$ cat src/rtl/fetch_unit_pkg.sv
// Shared definitions for the fetch stage: instruction field layout,
// opcode/register constants used by the program memory image, and the
// fetch state encoding.
package fetch_unit_pkg;

   localparam int OPC_W = 4;
   localparam int REG_W = 2;

   localparam logic [OPC_W-1:0] OPCODE_NOP = 4'h0;
   localparam logic [OPC_W-1:0] OPCODE_ADD = 4'h1;
   localparam logic [OPC_W-1:0] OPCODE_SUB = 4'h2;
   localparam logic [OPC_W-1:0] OPCODE_AND = 4'h3;

   localparam logic [REG_W-1:0] R0 = 2'd0;
   localparam logic [REG_W-1:0] R1 = 2'd1;
   localparam logic [REG_W-1:0] R2 = 2'd2;
   localparam logic [REG_W-1:0] R3 = 2'd3;

   typedef enum logic [1:0] {
      ST_RUN  = 2'd0,
      ST_HALT = 2'd1,
      ST_DONE = 2'd2
   } fetch_state_t;

   function automatic logic [OPC_W+REG_W-1:0] make_ins(input logic [OPC_W-1:0] opc,
                                                       input logic [REG_W-1:0] rsel);
      return {opc, rsel};
   endfunction

endpackage

$ cat src/rtl/fetch_unit_pc_reg.sv
// Program counter: jump load, increment, and either wrap or hold at the
// last address depending on WRAP.
module fetch_unit_pc_reg #(
   parameter int ADDR_W = 5,
   parameter int WRAP   = 0
) (
   input  logic              clk,
   input  logic              rst_n,
   input  logic              jump,
   input  logic [ADDR_W-1:0] jump_addr,
   input  logic              inc,
   output logic [ADDR_W-1:0] pc,
   output logic              at_last
);

   localparam logic HOLD_AT_END = (WRAP == 0);

   assign at_last = (pc == {ADDR_W{1'b1}});

   // PC update: redirect wins over increment; without wrap the last address is sticky.
   always_ff @(posedge clk or negedge rst_n) begin
      if (!rst_n) begin
         pc <= '0;
      end else if (jump) begin
         pc <= jump_addr;
      end else if (inc && !(at_last && HOLD_AT_END)) begin
         pc <= pc + ADDR_W'(1);
      end
   end

endmodule

$ cat src/rtl/fetch_unit.sv
// Instruction fetch stage: drives the program-memory address from the PC,
// captures the returned word into the instruction register and hands it to
// the decoder over valid/ready. Handles jump, halt/resume and end of program.
//
//   state | meaning
//   RUN   | fetching one word per cycle whenever the IR can be loaded
//   HALT  | fetch stopped by halt_req; IR drains, resume returns to RUN
//   DONE  | last address fetched (no wrap); only jump or reset leave it
module fetch_unit
   import fetch_unit_pkg::*;
#(
   parameter int ADDR_W = 5,
   parameter int INS_W  = 6,
   parameter int WRAP   = 0
) (
   input  logic              clk,
   input  logic              rst_n,
   output logic [ADDR_W-1:0] addr,
   input  logic [INS_W-1:0]  ins_in,
   output logic [INS_W-1:0]  ir_out,
   output logic [ADDR_W-1:0] ir_pc,
   output logic              ir_valid,
   input  logic              ir_ready,
   input  logic              jump_en,
   input  logic [ADDR_W-1:0] jump_addr,
   input  logic              halt_req,
   input  logic              resume,
   output logic              halted
);

   localparam logic [INS_W-1:0] IR_RESET = INS_W'({OPCODE_NOP, {REG_W{1'b0}}});
   localparam logic             STOP_AT_END = (WRAP == 0);

   fetch_state_t      state;
   logic              load;
   logic              fetch;
   logic [ADDR_W-1:0] pc;
   logic              at_last;

   assign load   = !ir_valid || ir_ready;
   // A fetch only happens in RUN when nothing of higher priority claims the edge.
   assign fetch  = (state == ST_RUN) && !jump_en && !halt_req && load;
   assign addr   = pc;
   assign halted = (state != ST_RUN);

   fetch_unit_pc_reg #(
      .ADDR_W (ADDR_W),
      .WRAP   (WRAP)
   ) u_pc_reg (
      .clk       (clk),
      .rst_n     (rst_n),
      .jump      (jump_en),
      .jump_addr (jump_addr),
      .inc       (fetch),
      .pc        (pc),
      .at_last   (at_last)
   );

   // Fetch FSM and instruction register.
   always_ff @(posedge clk or negedge rst_n) begin
      if (!rst_n) begin
         state    <= ST_RUN;
         ir_out   <= IR_RESET;
         ir_pc    <= '0;
         ir_valid <= 1'b0;
      end else if (jump_en) begin
         // Redirect flushes the held word even if the decoder is taking it.
         state    <= ST_RUN;
         ir_valid <= 1'b0;
      end else begin
         unique case (state)
            ST_RUN: begin
               if (halt_req) begin
                  state <= ST_HALT;
                  if (ir_ready) ir_valid <= 1'b0;
               end else if (load) begin
                  ir_out   <= ins_in;
                  ir_pc    <= pc;
                  ir_valid <= 1'b1;
                  if (at_last && STOP_AT_END) state <= ST_DONE;
               end
            end
            ST_HALT: begin
               if (ir_ready) ir_valid <= 1'b0;
               if (!halt_req && resume) state <= ST_RUN;
            end
            ST_DONE: begin
               if (ir_ready) ir_valid <= 1'b0;
            end
            default: state <= ST_RUN;
         endcase
      end
   end

endmodule

$ cat config.mk
export PLATFORM = ihp-sg13g2
export DESIGN_NAME = fetch_unit
export DESIGN_NICKNAME = d
export VERILOG_FILES = /design/src/rtl/fetch_unit_pkg.sv /design/src/rtl/fetch_unit_pc_reg.sv /design/src/rtl/fetch_unit.sv
export SDC_FILE = /design/constraint.sdc
export NUM_CORES = 1
export LEC_CHECK = 0
export ABC_CLOCK_PERIOD_IN_PS = 2500
export BUFFER_PORTS_ARGS = -buffer_cell sg13g2_buf_2
export CORE_MARGIN = 20
export CORE_UTILIZATION = 40
export CTS_CLUSTER_SIZE = 7
export DETAILED_ROUTE_END_ITERATION = 8
export PLACE_DENSITY = 0.7
export SLEW_MARGIN = 0
export SYNTH_ARGS = -nofsm -noshare
export SYNTH_HDL_FRONTEND = slang
export SYNTH_SLANG_ARGS = --single-unit
$ cat constraint.sdc
create_clock -name clk -period 2.5 [get_ports clk]
set_input_delay 0 -clock clk [delete_from_list [all_inputs] [get_ports clk]]
set_output_delay 0 -clock clk [all_outputs]
set_load 0.02 [all_outputs]
Yosys cells after proc, flatten, opt, wreduce, memory -nomap -nowiden
Cells that the tools add are included.
- output and inout port bits: 18
- input port bits: 17
- flip-flop bits (word level): 19
- reductions and logical operators: 18
- add/subtract/negate cells: 1
- bitwise operators: 2
- muxes and demuxes: 13
- eq/ne operators: 7
- operators with widths (operator ; number):
    2-bit two-way mux ; 5
    5-bit two-way mux ; 2
    4-bit inequality test, second input constant ; 2
    4-bit AND reduction ; 2
    2-bit one-hot mux with 3 select lines ; 1
    5-bit by 1-bit adder with 5-bit output, second input constant ; 1
    5-bit == test, second input constant ; 1
    1-bit logical AND ; 5
    1-bit logical NOT ; 4
    1-bit two-way mux ; 4
    2-bit nonzero test ; 2
    3-bit inequality test, second input constant ; 1
    3-bit nonzero test ; 1
    2-bit by 1-bit == test with 1-bit output, second input constant ; 1
    2-bit == test, second input constant ; 1
    2-bit logical NOT ; 1
    2-bit inequality test, second input constant ; 1
    1-bit NOT ; 2
    1-bit one-hot mux with 2 select lines ; 1
    2-bit AND reduction ; 1
    2-bit OR reduction ; 1
    1-bit logical OR ; 1

Longest topological paths before layout
Gate-level depths: netlist (run 1).
- depth after elaboration: 7
- mapped depth: 5
- mapped depth without buffers: 4

Modules after synthesis
From an unflattened synthesis (run 1), not the netlist that was laid out.
- cell total of the unflattened synthesis: 76
- area total of the unflattened synthesis: 1573.0 µm²
- modules (own cells, without submodules) (module ; cells each ; instances ; area an instance (µm²) ; sequential area each (µm²)):
    fetch_unit ; 42 ; 1 ; 1063.2 ; 685.8
    fetch_unit_pc_reg ; 34 ; 1 ; 509.8 ; 244.9

Worst setup path before layout (run 1)
OpenSTA, ideal clock, no wires.
- path kind: register to register
- start: register state[1]
- end: register ir_pc[2]
- cell stages (with the launch flop): 5
- required time: 2377 ps
- data arrival time: 944 ps
- clock period less this slack: 1067 ps
- slack: 1433 ps
- library setup time: 123 ps
- path buffers: 1
- cells stage by stage: dfrbpq_1 > or2_2 > nor4_2 > buf_8 > mux2_1
- cells in the longest elaborated chain, start to end: 2
- RTL lines (element ; line ; RTL):
    start, declared ; fetch_unit.sv:34 ; fetch_state_t state;
    start signal, assigned ; fetch_unit.sv:62 ; state <= ST_RUN;
    start signal, assigned ; fetch_unit.sv:68 ; state <= ST_RUN;
    start signal, assigned ; fetch_unit.sv:74 ; state <= ST_HALT;
    2-bit logical NOT ; fetch_unit.sv:71 ; unique case (state)
    4-bit AND reduction (no line) ; -- ;
    end signal, assigned ; fetch_unit.sv:78 ; ir_pc <= pc;
    end, declared ; fetch_unit.sv:21 ; output logic [ADDR_W-1:0] ir_pc,
No other way between the ends.
A chain may end at the register's enable or synchronous reset.

Worst setup path in the final report (run 1)
- start: register state[1]
- end: register u_pc_reg.pc[1]
- cells in the longest elaborated chain, start to end: 6
- RTL lines (element ; line ; RTL):
    2-bit logical NOT ; fetch_unit.sv:42 ; assign fetch = (state == ST_RUN) && !jump_en && !halt_req && load;
    1-bit logical AND (3 in a row) ; fetch_unit.sv:42 ;
    1-bit logical AND ; fetch_unit_pc_reg.sv:26 ; end else if (inc && !(at_last && HOLD_AT_END)) begin
    2-bit nonzero test (no line) ; -- ;
    end signal, assigned ; fetch_unit_pc_reg.sv:25 ; pc <= jump_addr;
    end signal, assigned ; fetch_unit_pc_reg.sv:27 ; pc <= pc + ADDR_W'(1);
    end, declared ; fetch_unit_pc_reg.sv:12 ; output logic [ADDR_W-1:0] pc,
No other way between the ends.

==> results of run 1 <==
[cell type report]
class,count,share of cell area [%]
clock buffer,5,2.22
clock inverter,1,0.266
inverter,3,0.798
multi-input combinational,52,29.3
sequential,19,45.5
timing repair buffer,46,22.0
[cell usage after synthesis (2+ instances only)]
| cell type | n |
|---|---|
| a21oi_1 | 3 |
| nand2_1 | 8 |
| inv_1 | 3 |
| or2_1 | 2 |
| dfrbpq_1 | 19 |
| nor2_1 | 6 |
| nor2b_1 | 3 |
| nor4_1 | 2 |
| mux2_1 | 12 |
| o21ai_1 | 2 |
| buf_1 | 2 |
| nor3_1 | 7 |
[critical path, stage by stage, from the launching register on]
cell	delay [ns]
dfrbpq_1	0.22
or2_2	0.17
nor4_2	0.15
buf_1	0.20
nand2_1	0.11
a221oi_1	0.14
[worst max-delay path by stage]
stage                   from  cells after the start              to
floorplan           state[1]                      4        ir_pc[2]
global placement    state[1]                      5  u_pc_reg.pc[1]
detailed placement  state[1]                      5  u_pc_reg.pc[1]
CTS                 state[1]                      5  u_pc_reg.pc[1]
global route        state[1]                      5  u_pc_reg.pc[1]
finish              state[1]                      5  u_pc_reg.pc[1]
[power groups by stage]
| stage | combinational, mW | sequential (mW) | clock (mW) |
|---|---|---|---|
| after floorplan | 0.0501 | 0.530 | 0 |
| after global placement | 0.143 | 0.501 | 0 |
| after detailed placement | 0.146 | 0.504 | 0 |
| after CTS | 0.150 | 0.498 | 0.105 |
| after global routing | 0.162 | 0.502 | 0.118 |
| final | 0.148 | 0.497 | 0.103 |
[registers in the layout, indices dropped and copies added (netlist names)]
register and cells:
ir_valid 1, ir_pc 5, u_pc_reg.pc 5, ir_out 6, state 2
[per-stage QoR]
step / total power, mW / util, % / hold WS, ns
6_report: 0.747 / 57.8 / 0.0154
5_1_grt: 0.781 / 57.8 / 0.00372
4_1_cts: 0.753 / 56.9 / 0.000483
3_5_place_dp: 0.649 / 53.6 / 0.180
3_3_place_gp: 0.643 / 53.6 / 0.174
2_1_floorplan: 0.580 / - / 0.0970
[timing repair]
item / in CTS / in global routing
hold endpoints to repair: 4 / 2
setup endpoints to repair: 0 / 0
hold buffers: 4 / 2
setup buffers: 0 / 0
[per-layer routing]
metal   GRT usage, %  vias to the layer above
Metal1             -                      381
Metal2          10.6                      326
Metal3          7.25                        2
Metal4             0                        0
Metal5             0                        -
[cells by family after synthesis]
kind of cell	count (synthesis)	synth area share [%]
compound gates	6	3.78
mux	13	15.0
buf+inv	6	3.44
flops	19	58.8
simple gates	33	19.0
==> qor.yml, run 1 <==
status: "completed"
dp_hpwl_um: 2580
wl_metal3_um: 1500
hold_end: "ir_out[3]"
finalInstanceArea_um2: 2050
grt_max_degree: 9
required_ns: 2.55
cts-root-buf: "buf_2"
p_seq_share_pct: 66.5
core_area_um2: 3540
yosysSeqAreaShare_pct: 58.8
syn_to_final_growth_pct: 29.2
grt_first_pass_wirelength_um: 5000
irDropWorstVdd_mv: 0.984
yosys.area.top_type_share_pct: 58.8
post-route-min-period_ns: 1.12
vias: 709
drt_iter0_markers: 44
min-delay-start: "ins_in[3]"
clkPwrFrac_pct: 13.7
nNetsFinal: 144
rsz0062_at_grt: "no"
ys_seq_elements: 19
p_per_area_nw_per_um2: 365
finalNonFillerCells: 126
post_cts_resized: 0
rows: 15
wl_per_cell_um: 25.1
antenna_found_initial: 0
finalSetupTns_ns: 0
portBuffers: 34
worstPathMaxFanout: 8
power.internal_mw: 0.588
tritoncts: "built"
via_per_inst: 5.63
drv_cap: 0
n_tap_cell: 0
final_common_cell: "buf_2"
yosys_warnings: 1
clkTransAtPathRegs_ns: 0.06
chipWidth_um: 103
reg2reg_from: "state[1]"
final_cell_mix: "39 x buf_2, 19 x dfrbpq_1, 12 x mux2_1, 8 x nand2_1, 7 x nor3_1"
cp.arrival_ns: 1.17
drc: 0
slew_violations: 0
setup_viol: 0
overflow: 0
drt-metal2-wl_um: 1660
power.switching_mw: 0.159
min_path_type: "in2reg"
cts-htree-levels: 2
insertion_delay_ns: 0.18
final_antenna_net_count: 0
power_leakage_nw: 107
cp-end-kind: "flop"
n_antenna_cell: 0
synth-main-ff-cell: "dfrbpq_1"
p_comb_share_pct: 19.8
grt_use_total_pct: 4.37
crit_type: "reg2reg"
postPlaceCellArea_um2: 1900
ioPinCount: 35
seqCellArea_um2: 931
grt_pass1_vias: 748
wl_metal4_um: 2
drv_fanout: 0
die_area_um2: 10600
fin_worst_skew_ns: 0.00832
fin_ws_ns: 1.38
min_period_over_period_pct: 44.8
place.gp.congestion: 0.498
avgSynthCellArea_um2: 20.6
r2r_end: "u_pc_reg.pc[1]"
drive_gt1_share_pct: 33.3
cts.sinks: 19
slew_headroom_pct: 89.0
synth_top_area_cell: "dfrbpq_1"
fill_cells: 186
clock_path_buffers: 2
max_freq_ghz: 0.893
start_kind: "flop"
dieHeight_um: 103
tightest_slew_ns: 0.275
dp.cells: 114
min_path_cells: 2
mappedNetlistArea_um2: 1580
switching_share_pct: 21.3
pre_cts_slack_ns: 1.38
cts_buffers: 5
highest_layer: "Metal4"
synthCells: 77
ff2ff_setup_slack_ns: 1.38
rr_worst_depth: 5
wl_um: 3160
yosys-top-cells-area: "dfrbpq_1 59%, mux2_1 14%, nor3_1 4.0%"
multiInputGateArea_um2: 599
hold_viol_final: 0
syn_nets: 94
synth_cell_type_count: 20
start_util_pct: 44.8
first_pass_iters: 4
No activity file was read; power rests on OpenSTA's default activity.
==> run 2: changes to the inputs <==
Settings changed: ABC_CLOCK_PERIOD_IN_PS 2500 to 1100.
Clock period 2.5 ns to 1.1 ns, I/O delays scaled along.
==> run 2 against run 1 <==
Effect of this change: register-to-register slack worse by 1.3 ns; non-clock buffer count is 7 higher; cell count is 5.6% higher; final area is 5.5% higher; via count is 2.8% higher; highest routed layer unchanged.
==> qor.yml, run 2 (same netlist as run 1, synthesis figures left out) <==
place.gp.congestion: 0.499  # was 0.498
core_area_um2: 3540  # unchanged
clkTransAtPathRegs_ns: 0.06  # about the same
multiInputGateArea_um2: 610  # was 599 um^2
start_kind: "flop"  # unchanged
largest_reg_flops: 6  # unchanged
slew_violations: 0  # unchanged
tritoncts: "built"  # unchanged
pre_cts_slack_ns: 0.0192  # was 1.38 ns
fin_ws_ns: 0.0459  # was 1.38 ns
seqCellArea_um2: 934  # was 931 um^2
chipWidth_um: 103  # unchanged
vias: 729  # was 709
start_util_pct: 44.8  # unchanged
dp_hpwl_um: 2590  # was 2580 um
n_tap_cell: 0  # unchanged
cts-root-buf: "buf_2"  # unchanged
portBuffers: 34  # unchanged
final_cell_mix: "41 x buf_2, 17 x dfrbpq_1, 12 x mux2_1, 10 x dlygate4sd3_1, 8 x nand2_1"  # was 39 x buf_2, 19 x dfrbpq_1, 12 x mux2_1, 8 x nand2_1, 7 x nor3_1
irDropWorstVdd_mv: 3.36  # was 0.984 mV
cp.arrival_ns: 1.13  # was 1.17 ns
fill_cells: 195  # was 186
hold_viol_final: 0  # unchanged
insertion_delay_ns: 0.19  # was 0.18 ns
cts-htree-levels: 2  # unchanged
tightest_slew_ns: 0.226  # was 0.275 ns
cts.sinks: 19  # unchanged
drive_gt1_share_pct: 36.1  # was 33.3%
syn_to_final_growth_pct: 36.3  # was 29.2%
fin_worst_skew_ns: 0.00367  # was 0.00832 ns
first_pass_iters: 4  # unchanged
dieHeight_um: 103  # unchanged
final_common_cell: "buf_2"  # unchanged
power_leakage_nw: 99.6  # was 107 nW
wl_um: 3320  # was 3160 um
drv_fanout: 0  # unchanged
cp_slowest_stage_delay_ns: 0.20  # was 0.22 ns
clock_path_buffers: 2  # unchanged
top_regs: "ir_out x6, ir_pc x5, u_pc_reg.pc x5"  # unchanged
grt_max_degree: 9  # unchanged
cp_cell_sequence: "or2_2 -> nor4_2 -> buf_4 -> buf_2 -> mux2_1"  # was or2_2 -> nor4_2 -> buf_1 -> nand2_1 -> a221oi_1
finalInstanceArea_um2: 2160  # was 2050 um^2
wl_per_cell_um: 25.0  # was 25.1 um
grt_pass1_vias: 763  # was 748
die_area_um2: 10600  # unchanged
drt_iter0_markers: 58  # was 44
required_ns: 1.18  # was 2.55 ns
postPlaceCellArea_um2: 1900  # about the same
drv_cap: 0  # unchanged
setup_viol: 0  # unchanged
drc: 0  # unchanged
via_per_inst: 5.48  # was 5.63
cp-end-kind: "flop"  # unchanged
max_freq_ghz: 0.949  # was 0.893 GHz
cts_buffers: 5  # unchanged
post-route-min-period_ns: 1.05  # was 1.12 ns
ioPinCount: 35  # unchanged
worstPathMaxFanout: 6  # was 8
antenna_found_initial: 0  # unchanged
slew_headroom_pct: 91.0  # was 89.0%
min_path_type: "in2reg"  # unchanged
min_period_over_period_pct: 95.8  # was 44.8%
p_total_mw: 1.72  # was 0.747 mW
rsz0062_at_grt: "yes"  # was no
top_register: "ir_out"  # unchanged
crit_type: "reg2reg"  # unchanged
n_antenna_cell: 0  # unchanged
grt_first_pass_wirelength_um: 5030  # was 5000 um
p_per_area_nw_per_um2: 798  # was 365 nW/um^2
overflow: 0  # unchanged
rows: 15  # unchanged
status: "completed"  # unchanged
nNetsFinal: 151  # was 144
worst_path_max_delay_cell: "dfrbpq_2"  # was dfrbpq_1
grt_use_total_pct: 4.53  # was 4.37%
final_antenna_net_count: 0  # unchanged
==> run 2: critical path: cells and delay by family, from the launching register on <==
kind | cells | cell delay, ns
AND/OR/NAND/NOR | 2 | 0.34
buffers and inverters | 2 | 0.24
flip-flops | 1 | 0.20
multiplexers | 1 | 0.16
==> run 2: layout make-up <==
cell class | instances | area share [%]
Clock buffer | 5 | 2.10
Inverter | 3 | 0.756
Multi-Input combinational cell | 52 | 28.2
Clock inverter | 1 | 0.252
Sequential cell | 19 | 43.3
Timing Repair Buffer | 53 | 25.4
==> run 2: timing repair <==
| action | 4_1_cts | 5_1_grt |
|---|---|---|
| hold buffers | 7 | 3 |
| pin swaps | 0 | 0 |
| resized for setup | 1 | 4 |
| cloned | 0 | 0 |
| setup endpoints to repair | 5 | 3 |
| endpoints found under the hold margin | 7 | 3 |
| setup buffers | 0 | 3 |
==> run 2: layer usage <==
| layer | vias to the layer above | global-route usage, % | wire length [um] |
|---|---|---|---|
| Metal4 | 0 | 0 | 5 |
| Metal3 | 2 | 7.29 | 1540 |
| Metal5 | - | 0 | 0 |
| Metal2 | 331 | 11.4 | 1770 |
| Metal1 | 396 | - | - |
==> run 2: stage by stage <==
| step | cells | util, % | TNS [ns] | hold WS (ns) |
|---|---|---|---|---|
| after floorplan | 77 | - | 0 | 0.0970 |
| after global placement | 114 | 53.7 | 0 | 0.174 |
| after detailed placement | 114 | 53.7 | 0 | 0.172 |
| after CTS | 127 | 58.4 | 0 | 0.000696 |
| after global routing | 133 | 61.0 | -0.0414 | 0.00365 |
| final | 133 | 61.0 | 0 | 0.0144 |
==> run 2: final timing paths <==
kind	cells past startpoint	slack (ns)	startpoint	endpoint
min in group asynchronous	1	0.04	rst_n	u_pc_reg.pc[1]
setup reg to reg	5	0.05	state[1]	ir_out[5]
hold reg to reg	1	0.28	state[1]	state[0]
setup / recovery	5	0.05	state[1]	ir_out[5]
hold / removal	3	0.01	halt_req	state[0]
max in group asynchronous	2	0.76	rst_n	ir_out[4]
==> run 2: report_power, final <==
group	total, mW	switching, mW	internal, mW
Sequential	1.13	0.0565	1.08
Combinational	0.353	0.174	0.179
Clock	0.235	0.142	0.0930
==> run 3: changes to the inputs <==
Settings changed: CORE_UTILIZATION 40 to 30, PLACE_DENSITY 0.7 to 0.56.
==> run 3 against run 2 <==
Effect of this change: largest power group unchanged; register-to-register slack worse by 0.03 ns; final area down 3.1%; non-clock buffer count down 5; global-route usage down 0.77 points; critical endpoint is now u_pc_reg.pc[2]; total power up 4.1%.
==> qor.yml, run 3 (same netlist as run 1, synthesis figures left out) <==
finalNonFillerCells: 128  # was 133
cts-htree-levels: 2  # unchanged
top_register: "ir_out"  # unchanged
insertion_delay_ns: 0.19  # about the same
first_pass_iters: 3  # was 4
chipWidth_um: 113  # was 103 um
grt_use_total_pct: 3.76  # was 4.53%
nNetsFinal: 146  # was 151
tritoncts: "built"  # unchanged
p_seq_share_pct: 63.1  # was 65.9%
power.internal_mw: 1.42  # was 1.35 mW
final_cell_mix: "36 x buf_2, 19 x dfrbpq_1, 12 x mux2_1, 8 x nand2_1, 7 x nor3_1"  # was 41 x buf_2, 17 x dfrbpq_1, 12 x mux2_1, 10 x dlygate4sd3_1, 8 x nand2_1
clock_path_buffers: 2  # unchanged
ioPinCount: 35  # unchanged
syn_to_final_growth_pct: 32.1  # was 36.3%
wl_per_cell_um: 25.1  # was 25.0 um
drt-metal2-wl_um: 1530  # was 1770 um
slew_violations: 0  # unchanged
clkPwrFrac_pct: 18.1  # was 13.7%
core_area_um2: 4930  # was 3540 um^2
max_freq_ghz: 0.925  # was 0.949 GHz
post-route-min-period_ns: 1.08  # was 1.05 ns
drv_fanout: 0  # unchanged
grt_pass1_vias: 786  # was 763
vias: 720  # was 729
grt_first_pass_wirelength_um: 5020  # was 5030 um
tightest_slew_ns: 0.264  # was 0.226 ns
cts_setup_buffers: 0  # unchanged
p_per_area_nw_per_um2: 857  # was 798 nW/um^2
power.switching_mw: 0.372  # about the same
top_regs: "ir_out x6, ir_pc x5, u_pc_reg.pc x5"  # unchanged
cts-root-buf: "buf_4"  # was buf_2
grt_max_degree: 9  # unchanged
drc: 0  # unchanged
irDropWorstVdd_mv: 2.54  # was 3.36 mV
dp_hpwl_um: 2530  # was 2590 um
multiInputGateArea_um2: 599  # was 610 um^2
fin_worst_skew_ns: 0.00286  # was 0.00367 ns
cp.arrival_ns: 1.15  # was 1.13 ns
cp-end-kind: "flop"  # unchanged
switching_share_pct: 20.8  # was 21.6%
cts.sinks: 19  # unchanged
die_area_um2: 12700  # was 10600 um^2
hold_viol_final: 0  # unchanged
fill_cells: 309  # was 195
overflow: 0  # unchanged
wl_metal4_um: 4  # was 5 um
pre_cts_slack_ns: 0.0179  # was 0.0192 ns
required_ns: 1.17  # was 1.18 ns
min_period_over_period_pct: 98.3  # was 95.8%
antenna_found_initial: 0  # unchanged
highest_layer: "Metal4"  # unchanged
dp.cells: 116  # was 114
fin_util_pct: 42.4  # was 61.0%
drv_cap: 0  # unchanged
drt_iter0_markers: 47  # was 58
wl_metal3_um: 1680  # was 1540 um
min_path_type: "in2reg"  # unchanged
cts_buffers: 5  # unchanged
n_tap_cell: 0  # unchanged
start_util_pct: 32.1  # was 44.8%
slew_headroom_pct: 89.5  # was 91.0%
p_comb_share_pct: 18.8  # was 20.5%
worstPathMaxFanout: 4  # was 6
power_leakage_nw: 188  # was 99.6 nW
wl_um: 3210  # was 3320 um
largest_reg_flops: 6  # unchanged
clkTransAtPathRegs_ns: 0.04  # was 0.06 ns
fin_ws_ns: 0.0185  # was 0.0459 ns
final_common_cell: "buf_2"  # unchanged
final_antenna_net_count: 0  # unchanged
seqCellArea_um2: 931  # was 934 um^2
dieHeight_um: 113  # was 103 um
place.gp.congestion: 0.497  # was 0.499
rows: 18  # was 15
crit_type: "reg2reg"  # unchanged
portBuffers: 34  # unchanged
drive_gt1_share_pct: 34.4  # was 36.1%
rsz0062_at_grt: "yes"  # unchanged
status: "completed"  # unchanged
setup_viol: 0  # unchanged
via_per_inst: 5.63  # was 5.48
n_antenna_cell: 0  # unchanged
start_kind: "flop"  # unchanged
==> run 3: changes by cell type in the layout (fill, tap and decap cells not counted) <==
cell / change
nor4_1: +1
dlygate4sd3_1: -4
dfrbpq_2: -2
buf_2: -5
buf_4: +4
nor4_2: -1
dfrbpq_1: +2
==> run 3: power groups by stage <==
| stage | combinational (mW) | clock (mW) | sequential [mW] |
|---|---|---|---|
| finish | 0.337 | 0.325 | 1.13 |
| global route | 0.371 | 0.360 | 1.15 |
| CTS | 0.346 | 0.336 | 1.13 |
| detailed placement | 0.331 | 0 | 1.14 |
| global placement | 0.328 | 0 | 1.14 |
| floorplan | 0.114 | 0 | 1.20 |
==> run 3: layer usage <==
metal	global-route usage [%]	vias to the layer above
Metal5	0	-
Metal4	0	0
Metal3	6.75	4
Metal2	8.48	328
Metal1	-	388
==> run 3: layout make-up <==
| cell class | count | area share (%) |
|---|---|---|
| Inverter | 3 | 0.781 |
| Multi-Input combinational cell | 52 | 28.6 |
| Sequential cell | 19 | 44.5 |
| Timing Repair Buffer | 48 | 22.4 |
| Clock buffer | 5 | 3.47 |
| Clock inverter | 1 | 0.260 |
==> run 3: worst max-delay path: stages, from the launching register on <==
cell	delay, ns
dfrbpq_1	0.20
or2_2	0.17
nor4_1	0.27
mux2_1	0.22
mux2_1	0.11
==> run 3: timing repair <==
item,4_1_cts,5_1_grt
resized for setup,1,1
hold buffers,6,0
endpoints found under the hold margin,6,0
endpoints found under the setup margin,1,3
==> run 3: final timing paths <==
path | to | depth (start not counted) | slack (ns) | start
worst max register to register | u_pc_reg.pc[2] | 4 | 0.02 | state[1]
min in group asynchronous | ir_pc[3] | 1 | 0.06 | rst_n
worst min-delay path | ir_out[1] | 2 | 0.007 | ins_in[1]
max in group asynchronous | ir_out[4] | 2 | 0.75 | rst_n
worst max-delay path | u_pc_reg.pc[2] | 4 | 0.02 | state[1]
worst min register to register | state[0] | 1 | 0.30 | state[1]
==> run 3: per-stage QoR <==
step	hold slack [ns]	instance area, um^2	total power, mW	TNS [ns]
6_report	0.00669	2090	1.79	0
5_1_grt	0.000160	2090	1.88	-0.0698
4_1_cts	0.00402	2090	1.82	0
3_5_place_dp	0.184	1910	1.47	0
3_3_place_gp	0.182	1910	1.47	0
2_1_floorplan	0.0970	1580	1.32	0
